File: src/rtl/clk_div_pkg.sv
`default_nettype none
// ============================================================================
//  Module      : clk_div_pkg
//  Description : Shared constants and helpers for the programmable clock
//                divider: default widths, the minimum legal divisor, named
//                board-clock divisors and the divisor clamp.
//  Revision    : 1.0 - initial release
// ============================================================================
package clk_div_pkg;

    localparam int CNT_W_DEF = 17;
    localparam int DIV_MIN   = 2;

    // Named divisors from the 50 MHz board clock.
    localparam int DIV_10K   = 5000;
    localparam int DIV_500   = 100000;
    localparam int DIV_1K    = 50000;

    // A divisor of 0 or 1 has no meaningful period; force it to the minimum.
    function automatic logic [31:0] clamp_div(input logic [31:0] value);
        return (value < 32'(DIV_MIN)) ? 32'(DIV_MIN) : value;
    endfunction

endpackage
`default_nettype wire

File: src/rtl/clk_div_prog_if.sv
`default_nettype none
// ============================================================================
//  Module      : clk_div_prog_if
//  Description : Divisor-load handshake between a requester (master) and the
//                clock divider (slave). Ready is per target channel.
//  Revision    : 1.0 - initial release
// ============================================================================
interface clk_div_prog_if #(
    parameter int NUM_CH = 2,
    parameter int CNT_W  = clk_div_pkg::CNT_W_DEF
);
    localparam int CH_W = (NUM_CH > 1) ? $clog2(NUM_CH) : 1;

    logic              div_valid;
    logic [CH_W-1:0]   div_ch;
    logic [CNT_W-1:0]  div_value;
    logic              div_ready;

    modport master (
        output div_valid,
        output div_ch,
        output div_value,
        input  div_ready
    );

    modport slave (
        input  div_valid,
        input  div_ch,
        input  div_value,
        output div_ready
    );

endinterface
`default_nettype wire

File: src/rtl/clk_div_channel.sv
`default_nettype none
// ============================================================================
//  Module      : clk_div_channel
//  Description : One divider channel. Counts 0..active_div-1, emits a one-cycle
//                tick per period and a registered square wave. A loaded divisor
//                waits in a shadow register and is applied only at a period
//                boundary, while disabled, or on restart, so a running period
//                is never truncated.
//  Revision    : 1.0 - initial release
// ============================================================================
module clk_div_channel
    import clk_div_pkg::*;
#(
    parameter int CNT_W       = CNT_W_DEF,
    parameter int DIV_DEFAULT = DIV_10K
) (
    input  logic             clk,
    input  logic             rst_n,
    input  logic             i_en,
    input  logic             i_restart,
    input  logic             i_load,
    input  logic [CNT_W-1:0] i_load_value,
    output logic             o_pending,
    output logic             o_tick,
    output logic             o_clk_out
);

    localparam logic [CNT_W-1:0] c_div_default = CNT_W'(DIV_DEFAULT);
    localparam logic [CNT_W-1:0] c_one         = CNT_W'(1);

    logic [CNT_W-1:0] r_cnt;
    logic [CNT_W-1:0] r_active_div;
    logic [CNT_W-1:0] r_shadow;
    logic             r_pending;
    logic             r_tick;
    logic             r_clk_out;

    logic             w_wrap;
    logic             w_apply;
    logic [CNT_W-1:0] w_cnt_next;
    logic [CNT_W-1:0] w_half;
    logic [CNT_W-1:0] w_load_div;

    // Active divisor is always >= 2, so active_div-1 never underflows.
    assign w_wrap     = (r_cnt == r_active_div - c_one);
    assign w_half     = r_active_div >> 1;
    assign w_load_div = CNT_W'(clamp_div(32'(i_load_value)));
    assign w_apply    = r_pending & (w_wrap | ~i_en | i_restart);

    // Next count: restart and disable force zero ahead of the natural wrap.
    always_comb begin
        w_cnt_next = r_cnt + c_one;
        if (~i_en || i_restart || w_wrap) begin
            w_cnt_next = '0;
        end
    end

    // Counter plus registered tick and square-wave outputs.
    always_ff @(posedge clk or negedge rst_n) begin
        if (!rst_n) begin
            r_cnt     <= '0;
            r_tick    <= 1'b0;
            r_clk_out <= 1'b0;
        end else begin
            r_cnt     <= w_cnt_next;
            r_tick    <= i_en & w_wrap & ~i_restart;
            r_clk_out <= i_en & (w_cnt_next < w_half);
        end
    end

    // Shadow/active divisor pair; a load is only offered while nothing is
    // pending, so apply and load never collide on the same edge.
    always_ff @(posedge clk or negedge rst_n) begin
        if (!rst_n) begin
            r_active_div <= c_div_default;
            r_shadow     <= c_div_default;
            r_pending    <= 1'b0;
        end else begin
            if (w_apply) begin
                r_active_div <= r_shadow;
                r_pending    <= 1'b0;
            end
            if (i_load) begin
                r_shadow  <= w_load_div;
                r_pending <= 1'b1;
            end
        end
    end

    assign o_pending = r_pending;
    assign o_tick    = r_tick;
    assign o_clk_out = r_clk_out;

endmodule
`default_nettype wire

File: src/rtl/clk_div_prog.sv
`default_nettype none
// ============================================================================
//  Module      : clk_div_prog
//  Description : Multi-channel programmable clock divider / tick generator.
//                Decodes the divisor-load target channel, drives the per-
//                channel ready, and instantiates one divider per channel.
//  Revision    : 1.0 - initial release
// ============================================================================
module clk_div_prog
    import clk_div_pkg::*;
#(
    parameter int NUM_CH      = 2,
    parameter int CNT_W       = CNT_W_DEF,
    parameter int DIV_DEFAULT = DIV_10K
) (
    input  logic              clk_50MHz,
    input  logic              rst_n,
    input  logic [NUM_CH-1:0] en,
    input  logic              restart,
    clk_div_prog_if.slave     div_if,
    output logic [NUM_CH-1:0] tick,
    output logic [NUM_CH-1:0] clk_out
);

    localparam int CH_W = (NUM_CH > 1) ? $clog2(NUM_CH) : 1;

    logic [NUM_CH-1:0] w_pending;
    logic [NUM_CH-1:0] w_load;
    logic              w_ready;

    // Ready mirrors the target channel's free shadow; out-of-range targets
    // match no channel and therefore stay not-ready.
    always_comb begin
        w_ready = 1'b0;
        for (int i = 0; i < NUM_CH; i++) begin
            if (div_if.div_ch == CH_W'(i)) begin
                w_ready = ~w_pending[i];
            end
        end
    end

    assign div_if.div_ready = w_ready;

    for (genvar g = 0; g < NUM_CH; g++) begin : g_ch
        assign w_load[g] = div_if.div_valid & w_ready & (div_if.div_ch == CH_W'(g));

        clk_div_channel #(
            .CNT_W       (CNT_W),
            .DIV_DEFAULT (DIV_DEFAULT)
        ) u_channel (
            .clk          (clk_50MHz),
            .rst_n        (rst_n),
            .i_en         (en[g]),
            .i_restart    (restart),
            .i_load       (w_load[g]),
            .i_load_value (div_if.div_value),
            .o_pending    (w_pending[g]),
            .o_tick       (tick[g]),
            .o_clk_out    (clk_out[g])
        );
    end

endmodule
`default_nettype wire

File: src/flat_wrapper.sv
// flat-port wrapper written by rule: the top's interface ports become plain ports
module clk_div_prog_flat import clk_div_pkg::*;
#(
    parameter int NUM_CH      = 2,
    parameter int CNT_W       = CNT_W_DEF,
    parameter int DIV_DEFAULT = DIV_10K
)
  (clk_50MHz, rst_n, en, restart, tick, clk_out, div_if_div_valid, div_if_div_ch, div_if_div_value, div_if_div_ready);
  clk_div_prog_if #(.NUM_CH(NUM_CH), .CNT_W(CNT_W)) div_if_i ();
  input  logic clk_50MHz;
  input  logic rst_n;
  input  logic [NUM_CH-1:0] en;
  input  logic restart;
  output logic [NUM_CH-1:0] tick;
  output logic [NUM_CH-1:0] clk_out;
  input wire logic [$bits(div_if_i.div_valid)-1:0] div_if_div_valid;
  input wire logic [$bits(div_if_i.div_ch)-1:0] div_if_div_ch;
  input wire logic [$bits(div_if_i.div_value)-1:0] div_if_div_value;
  output wire logic [$bits(div_if_i.div_ready)-1:0] div_if_div_ready;
  assign div_if_i.div_valid = div_if_div_valid;
  assign div_if_i.div_ch = div_if_div_ch;
  assign div_if_i.div_value = div_if_div_value;
  assign div_if_div_ready = div_if_i.div_ready;
  clk_div_prog #(.NUM_CH(NUM_CH), .CNT_W(CNT_W), .DIV_DEFAULT(DIV_DEFAULT)) u_core (.clk_50MHz(clk_50MHz), .rst_n(rst_n), .en(en), .restart(restart), .div_if(div_if_i), .tick(tick), .clk_out(clk_out));
endmodule
File: config.mk
export PLATFORM = asap7
export DESIGN_NAME = clk_div_prog_flat
export DESIGN_NICKNAME = d
export VERILOG_FILES = /design/src/rtl/clk_div_pkg.sv /design/src/rtl/clk_div_prog_if.sv /design/src/rtl/clk_div_channel.sv /design/src/rtl/clk_div_prog.sv /design/src/flat_wrapper.sv
export SDC_FILE = /design/constraint.sdc
export NUM_CORES = 1
export LEC_CHECK = 0
export ABC_AREA = 1
export BUFFER_PORTS_ARGS = -buffer_cell BUFx2_ASAP7_75t_R
export CELL_PAD_IN_SITES_DETAIL_PLACEMENT = 1
export CELL_PAD_IN_SITES_GLOBAL_PLACEMENT = 2
export CORE_MARGIN = 1
export CORE_UTILIZATION = 47
export CORNER = WC
export CTS_BUF_LIST = BUFx8_ASAP7_75t_R
export CTS_CLUSTER_SIZE = 8
export DETAILED_ROUTE_END_ITERATION = 16
export HOLD_SLACK_MARGIN = 10.0
export PLACE_DENSITY_LB_ADDON = 0.1
export SYNTH_ARGS = -nofsm -noshare
export SYNTH_HDL_FRONTEND = slang
export SYNTH_SLANG_ARGS = --single-unit
export TNS_END_PERCENT = 30
File: constraint.sdc
# times in ps, capacitances in fF
create_clock -name clk_50MHz -period 1150 [get_ports clk_50MHz]
set_input_delay 57.5 -clock clk_50MHz [delete_from_list [all_inputs] [get_ports clk_50MHz]]
set_output_delay 57.5 -clock clk_50MHz [all_outputs]
set_load 2 [all_outputs]
==> results of run 1 <==
per-layer routing:
| layer | track usage [%] | share of wire, % | vias up |
|---|---|---|---|
| M7 | 0 | 0 | - |
| M4 | 1.415 | 4.3 | 20 |
| M2 | 22.01 | 46 | 4233 |
| M1 | - | - | 2923 |
| M6 | 0 | 0 | 0 |
| M3 | 16.56 | 48 | 179 |
| M5 | 1.704 | 1.3 | 0 |
cell families (layout without fill, tap and decap cells):
family	Yosys count	after routing	synth area share (%)
adder cells (fa/ha/maj)	1	1	0.1129
flip-flops	108	108	35.21
AND/OR/NAND/NOR	365	365	30.89
other	1	108	0.03762
buffers and inverters	149	171	6.747
AO/OA/AOI/OAI	187	187	16.79
XOR/XNOR	74	74	10.21
final timing paths:
path,from,to,cells after the start
setup / recovery,u_core.g_ch[0].u_channel.r_active_div[1],u_core.g_ch[0].u_channel.o_clk_out,19
hold / removal,rst_n,u_core.g_ch[1].u_channel.r_shadow[6],1
setup reg to reg,u_core.g_ch[0].u_channel.r_active_div[1],u_core.g_ch[0].u_channel.o_clk_out,19
hold reg to reg,u_core.g_ch[0].u_channel.r_shadow[7],u_core.g_ch[0].u_channel.r_active_div[7],1
max in group asynchronous,rst_n,u_core.g_ch[1].u_channel.r_shadow[12],2
min in group clk_50MHz,div_if_div_value[9],u_core.g_ch[1].u_channel.r_shadow[9],2
per-stage QoR:
step	hold WS, ps	util (%)	worst slack, ps	power (uW)	cell area [um2]
after floorplan	14.66	-	382.3	212.0	120.9
after global placement	84.46	51.49	254.5	225.2	124.1
after global routing	10.04	52.83	201.6	294.2	127.3
final	7.058	52.83	252.7	281.9	127.3
after detailed placement	84.54	51.49	247.7	225.9	124.1
after CTS	10.62	52.80	246.4	284.0	127.3
where the power goes:
group	leakage [uW]	switching, uW	internal (uW)	total, uW
combinational	0.872	67.9	53.3	122
clock	0.0417	32.7	25.5	58.3
sequential	0.232	19.4	81.9	102
total	1.15	120	161	282
sequential cells by signal, summed over array words and instances (netlist names):
signal / flops
u_core.g_ch.u_channel.o_clk_out: 2
u_core.g_ch.u_channel.o_pending: 2
u_core.g_ch.u_channel.o_tick: 2
u_core.g_ch.u_channel.r_active_div: 34
u_core.g_ch.u_channel.r_cnt: 34
u_core.g_ch.u_channel.r_shadow: 34
area by class of cell:
type	instances	area share, %
inverter	112	3.847
tie	108	3.710
clock inverter	6	0.7558
clock buffer	10	1.374
multi-input combinational	627	52.96
timing repair buffer	43	2.588
tap	114	2.611
sequential	108	32.15
Yosys cell counts (6+ instances only):
cell type	n	area, um2
AOI21x1	39	4.549
AO21x1	76	6.648
DFFASRHQNx1	108	40.94
NOR2x1	150	13.12
OAI21x1	56	6.532
INVx1	112	4.899
NAND2x1	101	8.835
NAND3x1	24	3.849
OA21x2	13	1.327
BUFx2	28	2.041
AND3x1	23	2.012
XOR2x2	59	9.462
BUFx3	6	0.5249
NOR2x2	7	1.021
NOR3x1	18	2.887
AND2x2	25	2.187
XNOR2x2	15	2.406
worst register-to-register path: stages (launching register included):
cell and delay, ps:
DFFASRHQNx1 143, NAND2x2 55, NOR2x2 59, NAND2x2 50, NOR2x1 35, AOI21x1 33
NOR2x1 28, NAND2x1 23, NAND3x1 25, INVx1 20, NAND2x1 17, OAI21x1 102
BUFx6f 81, NOR2x2 32, XOR2x2 44, NAND2x1 27, NOR2x1 31, NAND2x1 27
AOI21x1 22, NOR2x2 18
==> results.cfg, run 1 <==
[pwr]
ir_worst_vdd_mv = 0.8520
power_density_mw_per_mm2 = 2214
power_leakage_uw = 1.147

[worst_setup_path]
arrival_ps = 954
cp_slowest_cell = DFFASRHQNx1
start_kind = register
crit_fanout = 15
critPathMaxStageDelay_ps = 143
crit_buf_inv = 2
cpMostUsedCell = NAND2x1
cp_top_family = simple AND/OR/NAND/NOR gates
required_ps = 1206
setup.worst_path.end_class = register
r2r_slack_ps = 253
critPathKind = register to register
crit_chain = NAND2x2 > NOR2x2 > NAND2x2 > NOR2x1 > AOI21x1 > NOR2x1 > NAND2x1 > NAND3x1 > INVx1 > NAND2x1 > OAI21x1 > BUFx6f > NOR2x2 > XOR2x2 > NAND2x1 > NOR2x1 > NAND2x1 > AOI21x1 > NOR2x2

[die]
dieArea_um2 = 314.2
start_util_pct = 48.24
core_um2 = 241.0
die_h_um = 17.73
num_rows = 57
io_pins = 29
die_w_um = 17.73

[timing]
setup_violations = 0
slew_viol_final = 0
fmax_mhz = 1114
slew_headroom_pct = 24.05
tightest_slew_ps = 243.0
rsz0062_at_grt = false
finalHoldViolations = 0
skew_ps = 6.715
fin_crit_sh_pct = 78.03
period_minus_slack_ps = 897.3
setup_tns_ps = 0

[global_routing]
grt_util_all_layers_pct = 8.522
grt_first_pass_wirelength_mm = 3.519
grt_max_degree = 70
overflow = 0
grt_pass1_vias = 6979

[run_status]
outcome = finished clean

[cells_and_area]
drive_gt1_share_pct = 18.64
final_cell_mix = NOR2x1, INVx1, DFFASRHQNx1, TIEHIx1, NAND2x1
layout.area.seq_um2 = 40.94
antenna_cells = 0
nFillCells = 1719
final_nets = 1033
area_growth_pct = 9.518
final_common_cell = NOR2x1
stdcell_count = 1128
multi_input_area_um2 = 67.43

[cts]
clk_latency_ps = 81
cts_tree = done
htree_num_levels = 3
path_clk_slew_ps = 32
ctsLongestPathBuffers = 2
cts_num_sinks = 108
cts_made_buffers = 9
cts_hold_buffers = 6
post_cts_resized = 0
cts-root-buf = BUFx8
postCtsSetupBuffers = 0

[synthesis]
synthFlopType = DFFASRHQNx1
async_reset_ff_share_pct = 100.0
avgSynthCellArea_um2 = 0.1314
ys_ff_latch = 108
yosysWarnings = 1
synth_cell_types = 30
synth_area_um2 = 116.3
ys_seq_area_share_pct = 35.21
synthCells = 885

[route]
drtPass1Iterations = 3
m4_length_um = 93
drc = 0
wl_m2_um = 989
ant_nets = 0
routed-via-count = 7355
vias_per_cell = 6.520
drt_iter0_markers = 173
wl_per_cell_um = 1.905
dr_wl_m3_mm = 1.039
routed_wl_mm = 2.149

[placement]
dp_hpwl_mm = 1.683
gp_congestion = 0.5600
port_buffers = 28
place_inst = 1105

[job]
drv_cap = 0

[worst_hold_path]
hold_path_class = input pin to asynchronous set/reset pin
(Power assumes the default switching activity.)
==> run 2: changes to the inputs <==
Settings changed: CORE_UTILIZATION 47 to 39.
Clock period 1150 ps to 760 ps, I/O delays scaled along.
==> results.cfg, run 2 (same netlist as run 1, synthesis figures left out) <==
[run_status]
outcome = finished clean

[cells_and_area]
final_nets = 1099
antenna_cells = 0
final_cell_mix = NOR2x1, INVx1, DFFASRHQNx1, TIEHIx1, NAND2x1
final_common_cell = NOR2x1
area_growth_pct = 14.76
drive_gt1_share_pct = 24.07
postLayoutCoreUtil_pct = 45.53
reg_top3 = u_core.g_ch.u_channel.r_active_div: 34 flops, u_core.g_ch.u_channel.r_cnt: 34 flops, u_core.g_ch.u_channel.r_shadow: 34 flops

[route]
ant_nets = 0
drtPass1Iterations = 4
vias_per_cell = 6.337
routed_wl_mm = 2.328
drt_iter0_markers = 149
drc = 0
routed-via-count = 7642
wl_per_cell_um = 1.930

[die]
dieArea_um2 = 371.1
io_pins = 29
start_util_pct = 39.68
die_h_um = 19.27
core_um2 = 293.0
die_w_um = 19.27
num_rows = 63

[cts]
ctsLongestPathBuffers = 2
clk_latency_ps = 82
cts-root-buf = BUFx8
path_clk_slew_ps = 30
cts_num_sinks = 108
htree_num_levels = 3
cts_made_buffers = 9
cts_tree = done

[pwr]
power_density_mw_per_mm2 = 3314
ir_worst_vdd_mv = 1.046
power_uw = 442.2
power_leakage_uw = 1.241

[timing]
fin_crit_sh_pct = 94.97
slew_headroom_pct = 21.52
fmax_mhz = 1385
setup_violations = 0
period_minus_slack_ps = 721.8
finalHoldViolations = 0
tightest_slew_ps = 251.1
setup_tns_ps = 0
skew_ps = 6.124
slew_viol_final = 0

[global_routing]
grt_util_all_layers_pct = 7.985
grt_pass1_vias = 7320
grt_first_pass_wirelength_mm = 3.716
overflow = 0
grt_max_degree = 42

[worst_setup_path]
r2r-end = u_core.g_ch[1].u_channel.o_clk_out
crit_start = u_core.g_ch[1].u_channel.r_active_div[0]
setup.worst_path.end_class = register
crit_fanout = 9
crit_end = u_core.g_ch[1].u_channel.o_clk_out
arrival_ps = 775
start_kind = register
r2r_slack_ps = 38
rr_worst_depth = 16
required_ps = 814
critPathKind = register to register
reg2reg_from = u_core.g_ch[1].u_channel.r_active_div[0]

[job]
drv_cap = 0

[worst_hold_path]
hold_path_class = input pin to register

[placement]
dp_hpwl_mm = 1.840
port_buffers = 28
gp_congestion = 0.5414
==> run 2: worst min-delay path by stage <==
stage / startpoint / end / slack (ps) / cells after the start
after floorplan: rst_n / u_core.g_ch[0].u_channel.r_active_div[12] / -5 / 0
after global routing: div_if_div_value[15] / u_core.g_ch[1].u_channel.r_shadow[15] / 11 / 3
final: div_if_div_value[15] / u_core.g_ch[1].u_channel.r_shadow[15] / 16 / 3
after global placement: rst_n / u_core.g_ch[0].u_channel.r_cnt[16] / 60 / 1
after detailed placement: rst_n / u_core.g_ch[0].u_channel.r_cnt[16] / 60 / 1
after CTS: div_if_div_value[2] / u_core.g_ch[1].u_channel.r_shadow[2] / 12 / 3
==> run 2: worst max-delay path, stage by stage, from the launching register on <==
cell         delay, ps
DFFASRHQNx1         99
NAND2x1             40
NOR2x2              46
NAND2x2             35
NOR2x1              32
XOR2x2              49
OR2x2               40
NAND2x1             30
NOR3x1              28
AOI21x1             65
BUFx3               67
NAND3x1             23
NAND3x1             29
NOR2x1              30
NAND2x1             36
AOI21x1             22
NOR2x1              18
==> run 2: where the power goes <==
part	switching (uW)	internal, uW	total [uW]	leakage (uW)
registers	16.8	124	141	0.232
logic	121	91.9	213	0.967
clock network	49.2	38.6	87.8	0.0417
total	187	254	442	1.24
==> run 2: repair_timing <==
item	4_1_cts	5_1_grt
hold buffers	20	0
gates resized for setup	0	7
endpoints found under the hold margin	66	0
setup endpoints to repair	0	1
setup buffers	0	4
==> run 2: per-stage QoR <==
stage	instances	hold slack, ps	instance area, um2	setup WS (ps)
2_1_floorplan	992	-4.842	121.0	5.867
3_3_place_gp	1165	60.00	128.5	18.64
3_5_place_dp	1165	60.15	128.5	14.49
4_1_cts	1201	11.95	132.7	9.053
5_1_grt	1206	11.43	133.4	-3.067
6_report	1206	15.92	133.4	38.21
==> run 2: cell type report <==
cell class	instances	area [um2]
fill	1980	159.6
multi-input combinational	628	67.88
sequential	108	40.94
timing repair buffer	108	8.573
inverter	112	4.913
tie	108	4.724
tap	126	3.674
clock buffer	10	1.750
clock inverter	6	0.9623
==> run 2: per-layer routing <==
layer	GRT usage, %	up-vias	routed length [um]
M1	-	3055	-
M2	20.15	4381	1078
M3	15.88	181	1128
M4	1.473	25	94
M5	1.429	0	26
M6	0	0	0
M7	0	-	0
==> run 3: changes to the inputs <==
Settings changed: CAP_MARGIN from default to 20, RECOVER_POWER from default to 100.
==> results.cfg, run 3 (same netlist as run 1, synthesis figures left out) <==
[pwr]
power_density_mw_per_mm2 = 3316
power_switching_uw = 186.5
p_seq_share_pct = 31.9
power_leakage_uw = 1.238
ir_worst_vdd_mv = 1.046
p_int_uw = 254.3
swShare_pct = 42.19
pwr-share-clk_pct = 19.9
p_comb_share_pct = 48.2

[worst_setup_path]
arrival_ps = 775
crit_fanout = 9
start_kind = register
reg2reg_from = u_core.g_ch[1].u_channel.r_active_div[0]
rr_worst_depth = 16
required_ps = 814
critPathKind = register to register
r2r-end = u_core.g_ch[1].u_channel.o_clk_out
r2r_slack_ps = 38
setup.worst_path.end_class = register

[timing]
slew_viol_final = 21
fmax_mhz = 1385
setup_slack_ps = 38.21
finalHoldViolations = 0
fin_crit_sh_pct = 94.97
tightest_slew_ps = 321.3
period_minus_slack_ps = 721.8
slew_headroom_pct = -0.3969
skew_ps = 6.097
setup_violations = 0

[placement]
pre_cts_ws_ps = 14.49
dp_hpwl_mm = 1.840
place_inst = 1165
port_buffers = 28
gp_congestion = 0.5414

[route]
ant_nets = 0
wl_per_cell_um = 1.930
routed_wl_mm = 2.327
drt_iter0_markers = 149
routed-via-count = 7643
vias_per_cell = 6.337
drtPass1Iterations = 4
drc = 0

[worst_hold_path]
min_to = u_core.g_ch[1].u_channel.r_shadow[15]
hold_path_class = input pin to register
min_path_cells = 3
min-delay-start = div_if_div_value[15]

[die]
die_h_um = 19.27
core_um2 = 293.0
die_w_um = 19.27
start_util_pct = 39.68
dieArea_um2 = 371.1
io_pins = 29
num_rows = 63

[cells_and_area]
stdcell_count = 1206
final_cell_mix = NOR2x1, INVx1, DFFASRHQNx1, TIEHIx1, NAND2x1
antenna_cells = 0
nFillCells = 1983
area_growth_pct = 14.67
final_common_cell = NOR2x1
reg_top3 = u_core.g_ch.u_channel.r_active_div: 34 flops, u_core.g_ch.u_channel.r_cnt: 34 flops, u_core.g_ch.u_channel.r_shadow: 34 flops
postLayoutCoreUtil_pct = 45.50
drive_gt1_share_pct = 24.07
final_nets = 1099

[cts]
clk_latency_ps = 82
cts_tree = done
htree_num_levels = 3
cts_made_buffers = 9
path_clk_slew_ps = 30
cts-root-buf = BUFx8
cts_num_sinks = 108
ctsLongestPathBuffers = 2

[global_routing]
grt_util_all_layers_pct = 7.985
overflow = 0
grt_pass1_vias = 7320
grt_max_degree = 42
grt_first_pass_wirelength_mm = 3.716

[run_status]
outcome = finished with violations
violations = slew limit

[job]
drv_cap = 0
run 3: changes by cell type in the layout (fill, tap and decap cells not counted):
cell / before / now
BUFx2: 94 / 97
BUFx5: 3 / 1
BUFx3: 4 / 3
run 3: layout make-up:
type / count / area [um2] / share of cell area, %
well taps: 126 / 3.674 / 2.756
inverters: 112 / 4.913 / 3.685
repair buffers: 108 / 8.471 / 6.354
clock inverters: 6 / 0.9623 / 0.7218
tie cells: 108 / 4.724 / 3.543
clock buffers: 10 / 1.750 / 1.312
multi-input cells: 628 / 67.88 / 50.92
flip-flops and latches: 108 / 40.94 / 30.71
run 3: timing repair:
item                                    4_1_cts  5_1_grt
resized for setup                             0        7
endpoints found under the setup margin        0        1
setup buffers                                 0        4
hold buffers                                 20        0
hold endpoints to repair                     66        0
run 3: critical path, stage by stage, from the launching register on:
cell and delay [ps]:
DFFASRHQNx1 99, NAND2x1 40, NOR2x2 46, NAND2x2 35, NOR2x1 32, XOR2x2 49
OR2x2 40, NAND2x1 30, NOR3x1 28, AOI21x1 65, BUFx3 67, NAND3x1 23
NAND3x1 29, NOR2x1 30, NAND2x1 36, AOI21x1 22, NOR2x1 18
run 3: power groups by stage:
stage               clock (uW)  sequential [uW]  combinational, uW
floorplan                    0              144                176
global placement             0              144                211
detailed placement           0              143                211
CTS                       90.0              141                213
global route              93.3              143                226
finish                    87.8              141                213
run 3: layer usage:
metal	wire length [um]	GRT usage, %	share of wire, %
M6	0	0	0
M2	1079	20.15	46
M3	1127	15.88	48
M4	94	1.473	4.0
M7	0	0	0
M5	26	1.429	1.1
run 3: metrics by stage:
stage	instance area [um2]	hold slack [ps]	power, uW	setup TNS (ps)
floorplan	121.0	-4.842	320.6	0
global placement	128.5	60.00	354.3	0
detailed placement	128.5	60.15	354.8	0
CTS	132.7	11.95	444.6	0
global route	133.3	11.43	462.2	-3.066
finish	133.3	15.92	442.0	0
run 3: worst max path at each step:
stage | startpoint | cells past startpoint | to | slack (ps)
after CTS | u_core.g_ch[0].u_channel.r_active_div[0] | 19 | u_core.g_ch[0].u_channel.o_clk_out | 9
after detailed placement | u_core.g_ch[0].u_channel.r_active_div[0] | 19 | u_core.g_ch[0].u_channel.o_clk_out | 14
final | u_core.g_ch[1].u_channel.r_active_div[0] | 16 | u_core.g_ch[1].u_channel.o_clk_out | 38
after global routing | u_core.g_ch[0].u_channel.r_active_div[4] | 18 | u_core.g_ch[0].u_channel.o_clk_out | -3
after global placement | u_core.g_ch[0].u_channel.r_active_div[0] | 19 | u_core.g_ch[0].u_channel.o_clk_out | 19
after floorplan | u_core.g_ch[0].u_channel.r_active_div[5] | 17 | u_core.g_ch[0].u_channel.o_clk_out | 6
